### config.mk
export PLATFORM = ihp-sg13g2
export DESIGN_NAME = ard_bus_link
export DESIGN_NICKNAME = d
export VERILOG_FILES = /design/src/rtl/ard_bus_link_pkg.sv /design/src/rtl/ard_bus_link_sync.sv /design/src/rtl/ard_bus_link.sv
export SDC_FILE = /design/constraint.sdc
export NUM_CORES = 1
export LEC_CHECK = 0
export BUFFER_PORTS_ARGS = -buffer_cell sg13g2_buf_4
export CELL_PAD_IN_SITES_DETAIL_PLACEMENT = 1
export CELL_PAD_IN_SITES_GLOBAL_PLACEMENT = 1
export CORE_ASPECT_RATIO = 2
export CORE_MARGIN = 18
export CORE_UTILIZATION = 49
export CTS_CLUSTER_SIZE = 4
export DETAILED_ROUTE_END_ITERATION = 8
export PLACE_DENSITY = 0.95
export SLEW_MARGIN = 20
export SYNTH_ARGS = -nofsm -noshare
export SYNTH_HDL_FRONTEND = slang
export SYNTH_SLANG_ARGS = --single-unit
### constraint.sdc
create_clock -name clk -period 3.4 [get_ports clk]
set_clock_uncertainty 0.1 [all_clocks]
set_input_delay 0.17 -clock clk [delete_from_list [all_inputs] [get_ports clk]]
set_output_delay 0.17 -clock clk [all_outputs]
set_load 0.05 [all_outputs]
### src/rtl/ard_bus_link_pkg.sv
// Shared types for the Arduino byte link.
// Holds the link state encoding and the Arduino-side byte width.
package ard_bus_link_pkg;

    localparam int LINK_BYTE_W = 8;

    typedef enum logic [3:0] {
        IDLE,
        TX_HI,
        TX_HI_REL,
        TX_LO,
        TX_LO_REL,
        RX_HI_REL,
        RX_LO,
        RX_LO_REL,
        RX_HOLD
    } link_state_t;

endpackage

### src/rtl/ard_bus_link_sync.sv
// sync_ff: STAGES-deep flop chain for asynchronous inputs.
// Ports: clk_i, rst_ni (async, active-low, clears to 0), d_i, q_o.
module sync_ff #(
    parameter int STAGES = 2
) (
    input  logic clk_i,
    input  logic rst_ni,
    input  logic d_i,
    output logic q_o
);

    logic [STAGES-1:0] chain_q;

    always_ff @(posedge clk_i or negedge rst_ni) begin
        if (!rst_ni) begin
            chain_q <= '0;
        end else begin
            chain_q <= {chain_q[STAGES-2:0], d_i};
        end
    end

    assign q_o = chain_q[STAGES-1];

endmodule

### src/rtl/ard_bus_link.sv
// ard_bus_link: byte-wide 4-phase link between the 16-bit core and the Arduino.
// Core side: tx_word/tx_valid/tx_ready in, rx_word/rx_valid/rx_ready out.
// Arduino side: in_bus/ard_data_ready/data_in_ack, out_bus/data_out_ready/
// ard_receive_ready. Status: busy, error. Macro LINK_TIMEOUT_EN enables the
// handshake watchdog (TIMEOUT_CYC); without it error is tied to 0.
module ard_bus_link
    import ard_bus_link_pkg::*;
#(
    parameter int SYNC_STAGES = 2,
    parameter int TIMEOUT_CYC = 1023
) (
    input  logic                   clk,
    input  logic                   rst,
    input  logic [15:0]            tx_word,
    input  logic                   tx_valid,
    output logic                   tx_ready,
    output logic [15:0]            rx_word,
    output logic                   rx_valid,
    input  logic                   rx_ready,
    input  logic [LINK_BYTE_W-1:0] in_bus,
    input  logic                   ard_data_ready,
    output logic                   data_in_ack,
    output logic [LINK_BYTE_W-1:0] out_bus,
    output logic                   data_out_ready,
    input  logic                   ard_receive_ready,
    output logic                   busy,
    output logic                   error
);

    logic dr_s, rr_s;

    sync_ff #(.STAGES(SYNC_STAGES)) u_sync_dr (
        .clk_i (clk),
        .rst_ni(rst),
        .d_i   (ard_data_ready),
        .q_o   (dr_s)
    );

    sync_ff #(.STAGES(SYNC_STAGES)) u_sync_rr (
        .clk_i (clk),
        .rst_ni(rst),
        .d_i   (ard_receive_ready),
        .q_o   (rr_s)
    );

    link_state_t            state_q, state_d;
    logic [15:0]            txw_q, txw_d;
    logic [LINK_BYTE_W-1:0] hi_q, hi_d;
    logic [LINK_BYTE_W-1:0] lo_q, lo_d;
    logic [LINK_BYTE_W-1:0] obus_q, obus_d;
    logic                   dor_q, dor_d;
    logic                   ack_q, ack_d;
    logic [15:0]            rxw_q, rxw_d;
    logic                   rxv_q, rxv_d;
    logic                   busy_q;
    logic                   err_q, err_d;

`ifdef LINK_TIMEOUT_EN
    localparam int CW = $clog2(TIMEOUT_CYC + 1);
    logic [CW-1:0] cnt_q, cnt_d;
    logic          counting, expired;

    // Waiting in RX_HOLD is core back-pressure, not a stuck handshake.
    assign counting = (state_q != IDLE) && (state_q != RX_HOLD);
    // This edge brings the count to TIMEOUT_CYC.
    assign expired  = counting && (cnt_q == CW'(TIMEOUT_CYC - 1));
`else
    logic unused_timeout;
    assign unused_timeout = (TIMEOUT_CYC != 0);
`endif

    always_comb begin
        state_d = state_q;
        txw_d   = txw_q;
        hi_d    = hi_q;
        lo_d    = lo_q;
        obus_d  = obus_q;
        dor_d   = dor_q;
        ack_d   = ack_q;
        rxw_d   = rxw_q;
        rxv_d   = rxv_q;
        err_d   = err_q;
        unique case (state_q)
            IDLE: begin
                if (tx_valid) begin
                    txw_d   = tx_word;
                    obus_d  = tx_word[15:8];
                    dor_d   = 1'b1;
                    err_d   = 1'b0;
                    state_d = TX_HI;
                end else if (dr_s) begin
                    hi_d    = in_bus;
                    ack_d   = 1'b1;
                    state_d = RX_HI_REL;
                end
            end
            TX_HI: begin
                if (rr_s) begin
                    dor_d   = 1'b0;
                    state_d = TX_HI_REL;
                end
            end
            TX_HI_REL: begin
                if (!rr_s) begin
                    obus_d  = txw_q[7:0];
                    dor_d   = 1'b1;
                    state_d = TX_LO;
                end
            end
            TX_LO: begin
                if (rr_s) begin
                    dor_d   = 1'b0;
                    state_d = TX_LO_REL;
                end
            end
            TX_LO_REL: begin
                if (!rr_s) begin
                    state_d = IDLE;
                end
            end
            RX_HI_REL: begin
                if (!dr_s) begin
                    ack_d   = 1'b0;
                    state_d = RX_LO;
                end
            end
            RX_LO: begin
                if (dr_s) begin
                    lo_d    = in_bus;
                    ack_d   = 1'b1;
                    state_d = RX_LO_REL;
                end
            end
            RX_LO_REL: begin
                if (!dr_s) begin
                    ack_d   = 1'b0;
                    rxw_d   = {hi_q, lo_q};
                    rxv_d   = 1'b1;
                    state_d = RX_HOLD;
                end
            end
            RX_HOLD: begin
                if (rx_ready) begin
                    rxv_d   = 1'b0;
                    state_d = IDLE;
                end
            end
            default: begin
                state_d = IDLE;
            end
        endcase
`ifdef LINK_TIMEOUT_EN
        if (expired) begin
            state_d = IDLE;
            dor_d   = 1'b0;
            ack_d   = 1'b0;
            err_d   = 1'b1;
        end
        if (state_d != state_q) begin
            cnt_d = '0;
        end else if (counting) begin
            cnt_d = cnt_q + 1'b1;
        end else begin
            cnt_d = cnt_q;
        end
`endif
    end

    always_ff @(posedge clk or negedge rst) begin
        if (!rst) begin
            state_q <= IDLE;
            txw_q   <= '0;
            hi_q    <= '0;
            lo_q    <= '0;
            obus_q  <= '0;
            dor_q   <= 1'b0;
            ack_q   <= 1'b0;
            rxw_q   <= '0;
            rxv_q   <= 1'b0;
            busy_q  <= 1'b0;
            err_q   <= 1'b0;
        end else begin
            state_q <= state_d;
            txw_q   <= txw_d;
            hi_q    <= hi_d;
            lo_q    <= lo_d;
            obus_q  <= obus_d;
            dor_q   <= dor_d;
            ack_q   <= ack_d;
            rxw_q   <= rxw_d;
            rxv_q   <= rxv_d;
            busy_q  <= (state_d != IDLE);
            err_q   <= err_d;
        end
    end

`ifdef LINK_TIMEOUT_EN
    always_ff @(posedge clk or negedge rst) begin
        if (!rst) begin
            cnt_q <= '0;
        end else begin
            cnt_q <= cnt_d;
        end
    end
    assign error = err_q;
`else
    assign error = 1'b0;
`endif

    assign tx_ready       = rst && (state_q == IDLE);
    assign rx_word        = rxw_q;
    assign rx_valid       = rxv_q;
    assign data_in_ack    = ack_q;
    assign out_bus        = obus_q;
    assign data_out_ready = dor_q;
    assign busy           = busy_q;

endmodule

==> impl_metrics.prom, run 1 <==
# TYPE chip_impl_metric gauge
chip_impl_info{name="run_status",value="finished, violations left"} 1
chip_impl_info{name="failing_checks",value="fanout limit"} 1
chip_impl_metric{name="initial_core_utilization",unit=""} 0.496
chip_impl_info{name="critical_path.reg2reg.startpoint",value="state_q[1]"} 1
chip_impl_metric{name="finalHoldViolations",unit=""} 0
chip_impl_metric{name="dp.final_hpwl",unit="mm"} 6.94
chip_impl_metric{name="critical_path_peak_fanout",unit=""} 7
chip_impl_metric{name="num_io_pins",unit=""} 60
chip_impl_info{name="synth_area_leaders",value="sg13g2_dfrbpq_1 (64%), sg13g2_mux2_1 (22%), sg13g2_buf_8 (1.5%)"} 1
chip_impl_metric{name="maxCapViolCount",unit=""} 0
chip_impl_info{name="hold_class",value="primary input to flop"} 1
chip_impl_metric{name="totalNegativeSetupSlack",unit="ps"} 0
chip_impl_metric{name="min_delay_path_depth",unit=""} 3
chip_impl_metric{name="cts_htree_levels",unit=""} 4
chip_impl_metric{name="groute.layer.metal2.usage",unit=""} 0.232
chip_impl_metric{name="synth_nets",unit=""} 208
chip_impl_metric{name="ys_seq_area_frac",unit=""} 0.639
chip_impl_metric{name="routed_wl",unit="mm"} 9.58
chip_impl_metric{name="dr.first_iter.drc_count",unit=""} 126
chip_impl_metric{name="static-leakage-power",unit="nW"} 225
chip_impl_metric{name="viasPerCell",unit=""} 6.02
chip_impl_metric{name="die-height",unit="um"} 173
chip_impl_metric{name="worstRegToRegCells",unit=""} 5
chip_impl_info{name="rsz_0062_raised_after_global_routing",value="no"} 1
chip_impl_metric{name="die_w",unit="um"} 105
chip_impl_metric{name="routed_wire_length_per_instance",unit="um"} 33.6
chip_impl_metric{name="timing.final.crit_period",unit="ps"} 1540
chip_impl_info{name="timing.rr.end",value="hi_q[7]"} 1
chip_impl_metric{name="grt_pass1_wl",unit="mm"} 14.4
chip_impl_metric{name="layout-drive-gt1-share",unit=""} 0.298
chip_impl_metric{name="vias",unit=""} 1715
chip_impl_metric{name="finish.cell_count_without_fillers",unit=""} 285
chip_impl_info{name="cts.root.buffer_cell",value="sg13g2_buf_4"} 1
chip_impl_metric{name="clk_pin_slew",unit="ps"} 30
chip_impl_metric{name="synth-seq-cells",unit=""} 60
chip_impl_metric{name="clock_sink_count",unit=""} 60
chip_impl_metric{name="syn_area",unit="sq um"} 4600
chip_impl_metric{name="reg2reg_slack",unit="ps"} 1860
chip_impl_metric{name="vias_in_the_first_global_route",unit=""} 1850
chip_impl_metric{name="core_box_area",unit="sq um"} 9280
chip_impl_metric{name="die_area",unit="sq um"} 18100
chip_impl_metric{name="final.fill_count",unit=""} 504
chip_impl_metric{name="globalRouteOverflowTotal",unit=""} 0
chip_impl_metric{name="cts_resized",unit=""} 0
chip_impl_metric{name="timing.final.crit_share",unit=""} 0.453
chip_impl_metric{name="yosys_warnings",unit=""} 1
chip_impl_metric{name="max_buffers_root_to_sink",unit=""} 2
chip_impl_metric{name="maxSlewViolCount",unit=""} 0
chip_impl_info{name="worstSetupPathType",value="flop to flop"} 1
chip_impl_metric{name="max_freq",unit="MHz"} 649
chip_impl_metric{name="post-route-drc-count",unit=""} 0
chip_impl_info{name="hp-start",value="tx_word[12]"} 1
chip_impl_metric{name="ir_drop",unit="V"} 0.00252
chip_impl_metric{name="slew-limit-headroom",unit=""} 0.811
chip_impl_info{name="dominantRegCellSynth",value="sg13g2_dfrbpq_1"} 1
chip_impl_metric{name="route.antenna.remaining_nets",unit=""} 0
chip_impl_metric{name="tightest_slew",unit="ps"} 475
chip_impl_metric{name="grt_use_metal4",unit=""} 0.00261
chip_impl_metric{name="grt_max_degree",unit=""} 17
chip_impl_metric{name="global_route.usage.metal3",unit=""} 0.0966
chip_impl_info{name="worstHoldEndpoint",value="out_bus[4]"} 1
chip_impl_metric{name="number_of_buffers_created_by_cts",unit=""} 17
chip_impl_metric{name="syn_area_per_cell",unit="sq um"} 25.9
chip_impl_metric{name="synthCells",unit=""} 178
chip_impl_metric{name="total_routing_usage_reported_by_global_routing",unit=""} 0.0790
chip_impl_metric{name="fin_nets",unit=""} 313
chip_impl_metric{name="n_tap_cell",unit=""} 0
chip_impl_info{name="timing.critical_path.to_type",value="flop"} 1
chip_impl_metric{name="insertion_delay",unit="ps"} 330
chip_impl_metric{name="post-synth-top-area-fraction",unit=""} 0.639
chip_impl_metric{name="drt_pre_antenna_iters",unit=""} 4
chip_impl_info{name="global_route.peak_usage_layer",value="Metal2"} 1
chip_impl_metric{name="setup_violations_final",unit=""} 0
chip_impl_metric{name="dpl.cell_count",unit=""} 245
chip_impl_info{name="cts_tree",value="built"} 1
chip_impl_metric{name="insertedDiodeCount",unit=""} 0
chip_impl_metric{name="area_delta_synth_final",unit="%"} 34.1
chip_impl_metric{name="multiInputGateArea",unit="sq um"} 1490
chip_impl_info{name="startpoint_type",value="flop"} 1
chip_impl_metric{name="ys_types",unit=""} 28
chip_impl_metric{name="gp_congestion",unit=""} 0.496
chip_impl_info{name="synthDominantAreaCellType",value="sg13g2_dfrbpq_1"} 1
chip_impl_metric{name="fp-row-count",unit=""} 36
chip_impl_metric{name="number_of_max_fanout_violations_in_the_final_report",unit=""} 1
chip_impl_metric{name="grt_antenna_before_repair",unit=""} 0
chip_impl_metric{name="port_buffers",unit=""} 58
chip_impl_metric{name="power_per_cell_area",unit="nW/um^2"} 488
chip_impl_metric{name="seq_area",unit="sq um"} 2940
chip_impl_metric{name="worstPathRequired",unit="ps"} 3510
chip_impl_metric{name="critical_path_arrival",unit="ps"} 1650
[metal layers]
layer / vias up / routed length [um]
Metal3: 32 / 3300
Metal4: 0 / 296
Metal2: 796 / 5990
Metal1: 887 / -
Metal5: - / 0
[cell usage after synthesis (3+ instances only)]
master / n
sg13g2_nor2_1: 4
sg13g2_and3_1: 5
sg13g2_buf_8: 3
sg13g2_nand2_1: 3
sg13g2_a21oi_1: 3
sg13g2_or2_2: 3
sg13g2_dfrbpq_1: 60
sg13g2_inv_1: 8
sg13g2_mux2_1: 57
sg13g2_buf_2: 3
sg13g2_o21ai_1: 4
[kinds of logic after synthesis]
group,share of synthesized area
buffers and inverters,0.0355
AO/OA/AOI/OAI,0.0217
flip-flops,0.639
other,0.00158
AND/OR/NAND/NOR,0.0777
multiplexers,0.225
[report_power, final]
group / switching, mW / internal, mW
registers: 0.132 / 1.39
logic: 0.490 / 0.445
clock network: 0.203 / 0.357
[critical path, stage by stage, from the launching register on]
cell and delay, ps:
sg13g2_dfrbpq_1 220, sg13g2_buf_1 150, sg13g2_or3_2 210, sg13g2_nor4_1 250, sg13g2_buf_1 270, sg13g2_mux2_1 220
[area by class of cell]
| cell class | count | share of cell area |
|---|---|---|
| Multi-Input combinational cell | 101 | 0.242 |
| Inverter | 8 | 0.00706 |
| Tie cell | 1 | 0.00118 |
| Clock buffer | 17 | 0.0635 |
| Timing Repair Buffer | 94 | 0.207 |
| Sequential cell | 60 | 0.476 |
| Clock inverter | 4 | 0.00353 |
[cells in the final DEF (no fill, tap or decap), types with 2 or more instances in the layout]
cell type / count
sg13g2_buf_8: 16
sg13g2_nor2_1: 4
sg13g2_or2_2: 3
sg13g2_nor2_2: 2
sg13g2_nor2b_1: 2
sg13g2_a21o_1: 2
sg13g2_nand2_1: 3
sg13g2_dlygate4sd3_1: 19
sg13g2_buf_1: 17
sg13g2_nor2b_2: 2
sg13g2_nor3_1: 2
sg13g2_nand3_1: 2
sg13g2_nand3b_1: 2
sg13g2_buf_4: 59
sg13g2_inv_1: 12
sg13g2_o21ai_1: 4
sg13g2_nor4_1: 2
sg13g2_and3_1: 5
sg13g2_a21oi_1: 3
sg13g2_mux2_1: 57
sg13g2_dfrbpq_1: 60
[through the flow]
| stage | cell area (sq um) | hold WS [ps] | utilization | total power [mW] | worst slack (ps) |
|---|---|---|---|---|---|
| 3_3_place_gp | 5450 | 84.7 | 0.587 | 2.40 | 1950 |
| 3_5_place_dp | 5450 | 86.0 | 0.587 | 2.44 | 1880 |
| 4_1_cts | 6170 | 15.0 | 0.665 | 3.03 | 1860 |
| 2_1_floorplan | 4600 | 83.6 | - | 2.12 | 2270 |
| 5_1_grt | 6170 | 5.96 | 0.665 | 3.14 | 1750 |
| 6_report | 6170 | 33.5 | 0.665 | 3.01 | 1860 |
[worst max path at each step]
stage	from	endpoint	slack, ps
finish	state_q[1]	hi_q[7]	1860
global route	state_q[1]	hi_q[6]	1750
CTS	state_q[3]	rx_word[2]	1860
detailed placement	state_q[3]	rx_word[7]	1880
global placement	state_q[3]	rx_word[8]	1950
floorplan	state_q[2]	rx_word[10]	2270
[sequential cells by signal, indices dropped and copies added, names as in the netlist]
name and count:
rx_valid 1, u_sync_rr.chain_q 2, busy 1, lo_q 8, hi_q 8, data_out_ready 1
rx_word 16, u_sync_dr.chain_q 2, txw_q 8, state_q 4, out_bus 8, data_in_ack 1
[repair_timing]
item | 4_1_cts | 5_1_grt
endpoints found under the hold margin | 27 | 0
hold buffers | 19 | 0
setup endpoints to repair | 0 | 0
setup buffers | 0 | 0
No activity file was read; power rests on OpenSTA's default activity.
==> run 2, diff against run 1 <==
--- a/config.mk
+++ b/config.mk
@@ -10,10 +10,10 @@
 export CELL_PAD_IN_SITES_GLOBAL_PLACEMENT = 1
 export CORE_ASPECT_RATIO = 2
 export CORE_MARGIN = 18
-export CORE_UTILIZATION = 49
+export CORE_UTILIZATION = 45
 export CTS_CLUSTER_SIZE = 4
 export DETAILED_ROUTE_END_ITERATION = 8
-export PLACE_DENSITY = 0.95
+export PLACE_DENSITY = 0.91
 export SLEW_MARGIN = 20
 export SYNTH_ARGS = -nofsm -noshare
 export SYNTH_HDL_FRONTEND = slang
==> constraint.sdc (replaced) <==
create_clock -name clk -period 1.5 [get_ports clk]
set_clock_uncertainty 0.1 [all_clocks]
set_input_delay 0.075 -clock clk [delete_from_list [all_inputs] [get_ports clk]]
set_output_delay 0.075 -clock clk [all_outputs]
set_load 0.05 [all_outputs]
==> impl_metrics.prom, run 2 (synthesized netlist as in run 1, its figures left out) <==
# TYPE chip_impl_metric gauge
chip_impl_metric{name="die_area",unit="sq um"} 19200
chip_impl_info{name="run_status",value="finished, violations left"} 1
chip_impl_metric{name="max_buffers_root_to_sink",unit=""} 2
chip_impl_metric{name="placed_cell_area",unit="sq um"} 5450
chip_impl_info{name="startpoint_type",value="flop"} 1
chip_impl_metric{name="preCtsSetupSlack",unit="ps"} 173
chip_impl_metric{name="gp_congestion",unit=""} 0.512
chip_impl_metric{name="routed_wl",unit="mm"} 9.88
chip_impl_metric{name="die_w",unit="um"} 108
chip_impl_metric{name="initial_core_utilization",unit=""} 0.463
chip_impl_metric{name="seq_area",unit="sq um"} 2940
chip_impl_metric{name="clock_sink_count",unit=""} 60
chip_impl_info{name="cts.root.buffer_cell",value="sg13g2_buf_8"} 1
chip_impl_metric{name="routed_wire_length_per_instance",unit="um"} 33.7
chip_impl_metric{name="max_freq",unit="MHz"} 734
chip_impl_metric{name="totalNegativeSetupSlack",unit="ps"} 0
chip_impl_metric{name="core_box_area",unit="sq um"} 9940
chip_impl_metric{name="n_tap_cell",unit=""} 0
chip_impl_metric{name="num_io_pins",unit=""} 60
chip_impl_metric{name="critical_path_arrival",unit="ps"} 1430
chip_impl_info{name="timing.rr.end",value="rx_word[12]"} 1
chip_impl_metric{name="grt_pass1_wl",unit="mm"} 15.4
chip_impl_metric{name="drt_pre_antenna_iters",unit=""} 4
chip_impl_metric{name="globalRouteOverflowTotal",unit=""} 0
chip_impl_metric{name="critical_path_peak_fanout",unit=""} 8
chip_impl_info{name="rsz_0062_raised_after_global_routing",value="no"} 1
chip_impl_metric{name="fin_nets",unit=""} 321
chip_impl_metric{name="fp-row-count",unit=""} 37
chip_impl_metric{name="number_of_buffers_created_by_cts",unit=""} 17
chip_impl_metric{name="route.antenna.remaining_nets",unit=""} 0
chip_impl_metric{name="finalHoldViolations",unit=""} 0
chip_impl_metric{name="maxSlewViolCount",unit=""} 0
chip_impl_metric{name="die-height",unit="um"} 179
chip_impl_info{name="hold_class",value="primary input to flop"} 1
chip_impl_metric{name="multiInputGateArea",unit="sq um"} 1490
chip_impl_info{name="critical_path.reg2reg.startpoint",value="state_q[2]"} 1
chip_impl_info{name="setup.worst_path.end",value="rx_word[12]"} 1
chip_impl_info{name="worstSetupStartpoint",value="state_q[2]"} 1
chip_impl_metric{name="insertedDiodeCount",unit=""} 0
chip_impl_metric{name="area_delta_synth_final",unit="%"} 45.1
chip_impl_metric{name="grt_antenna_before_repair",unit=""} 0
chip_impl_metric{name="port_buffers",unit=""} 58
chip_impl_metric{name="ir_drop",unit="V"} 0.0111
chip_impl_metric{name="layout-drive-gt1-share",unit=""} 0.304
chip_impl_metric{name="static-leakage-power",unit="nW"} 250
chip_impl_info{name="cts_tree",value="built"} 1
chip_impl_metric{name="design_area_final",unit="sq um"} 6680
chip_impl_metric{name="tightest_slew",unit="ps"} 272
chip_impl_metric{name="maxCapViolCount",unit=""} 0
chip_impl_info{name="most_common_cell_after_layout_fill_and_taps_aside",value="sg13g2_dfrbpq_1"} 1
chip_impl_info{name="failing_checks",value="fanout limit"} 1
chip_impl_metric{name="number_of_flip_flops_under_the_largest_register_name",unit=""} 16
chip_impl_metric{name="vias_in_the_first_global_route",unit=""} 1961
chip_impl_metric{name="slew-limit-headroom",unit=""} 0.892
chip_impl_metric{name="power_per_cell_area",unit="nW/um^2"} 1160
chip_impl_info{name="timing.critical_path.to_type",value="flop"} 1
chip_impl_metric{name="worstRegToRegCells",unit=""} 4
chip_impl_metric{name="cts_htree_levels",unit=""} 4
chip_impl_metric{name="final.fill_count",unit=""} 507
chip_impl_metric{name="viasPerCell",unit=""} 6.00
chip_impl_metric{name="global_route.usage.metal3",unit=""} 0.0939
chip_impl_metric{name="grt_use_metal4",unit=""} 0
chip_impl_info{name="layout_common_cells",value="sg13g2_dfrbpq_1 (60), sg13g2_buf_4 (58), sg13g2_mux2_1 (57), sg13g2_dlygate4sd3_1 (28), sg13g2_buf_16 (16)"} 1
chip_impl_metric{name="timing.final.crit_share",unit=""} 0.908
chip_impl_info{name="worstSetupPathType",value="flop to flop"} 1
chip_impl_metric{name="dr.first_iter.drc_count",unit=""} 87
chip_impl_metric{name="number_of_max_fanout_violations_in_the_final_report",unit=""} 1
chip_impl_metric{name="dp.final_hpwl",unit="mm"} 6.46
chip_impl_metric{name="insertion_delay",unit="ps"} 290
chip_impl_metric{name="post-route-drc-count",unit=""} 0
chip_impl_metric{name="setup_slack",unit="ps"} 138
chip_impl_metric{name="reg2reg_slack",unit="ps"} 140
chip_impl_metric{name="total_routing_usage_reported_by_global_routing",unit=""} 0.0792
chip_impl_metric{name="clk_pin_slew",unit="ps"} 30
chip_impl_metric{name="vias",unit=""} 1759
chip_impl_metric{name="worstPathRequired",unit="ps"} 1570
chip_impl_metric{name="setup_violations_final",unit=""} 0
chip_impl_info{name="global_route.peak_usage_layer",value="Metal2"} 1
chip_impl_metric{name="groute.layer.metal2.usage",unit=""} 0.238
chip_impl_metric{name="grt_max_degree",unit=""} 17
chip_impl_metric{name="timing.final.crit_period",unit="ps"} 1360
-- run 2: cell types whose count changed in the layout (fill, tap and decap cells not counted), sizes merged --
cell,before,now
dlygate4sd3,19,28
buf,92,91
-- run 2: critical path: stages (launching register included) --
cell and delay [ps]:
sg13g2_dfrbpq_1 260, sg13g2_nor2b_2 190, sg13g2_and4_2 300, sg13g2_buf_2 190, sg13g2_mux2_1 190
-- run 2: stage by stage --
stage | hold WS, ps | utilization | total power, mW | instances
final | 57.0 | 0.672 | 7.77 | 293
after global routing | 31.2 | 0.672 | 8.09 | 293
after CTS | 53.7 | 0.672 | 7.79 | 293
after detailed placement | 67.3 | 0.548 | 5.50 | 244
after global placement | 66.7 | 0.548 | 5.44 | 244
after floorplan | 7.23 | - | 4.81 | 178
-- run 2: layer usage --
layer	vias up	wire length (um)
Metal4	0	189
Metal1	910	-
Metal5	-	0
Metal3	33	3310
Metal2	816	6380
-- run 2: worst min-delay path by stage --
stage                           start                   end  slack, ps  cells past startpoint
finish                       tx_valid        data_out_ready         60                      4
global route                 tx_valid        data_out_ready         30                      4
CTS                          tx_valid        data_out_ready         50                      4
detailed placement  ard_receive_ready  u_sync_rr.chain_q[0]         70                      1
global placement    ard_receive_ready  u_sync_rr.chain_q[0]         70                      1
floorplan              ard_data_ready  u_sync_dr.chain_q[0]          7                      0
-- run 2: final cells by class --
cell class / count / area share
sequential: 60 / 0.440
multi-input combinational: 101 / 0.223
timing repair buffer: 102 / 0.213
clock buffer: 17 / 0.112
inverter: 8 / 0.00652
clock inverter: 4 / 0.00326
tie: 1 / 0.00109
-- run 2: repair_timing --
item | 4_1_cts | 5_1_grt
hold buffers | 28 | 0
setup buffers | 0 | 0
hold endpoints to repair | 37 | 0
resized for setup | 0 | 0
-- run 2: power breakdown --
group | switching (mW) | internal [mW] | total, mW
Combinational | 1.10 | 1.03 | 2.13
Clock | 0.593 | 1.60 | 2.19
Sequential | 0.306 | 3.14 | 3.45
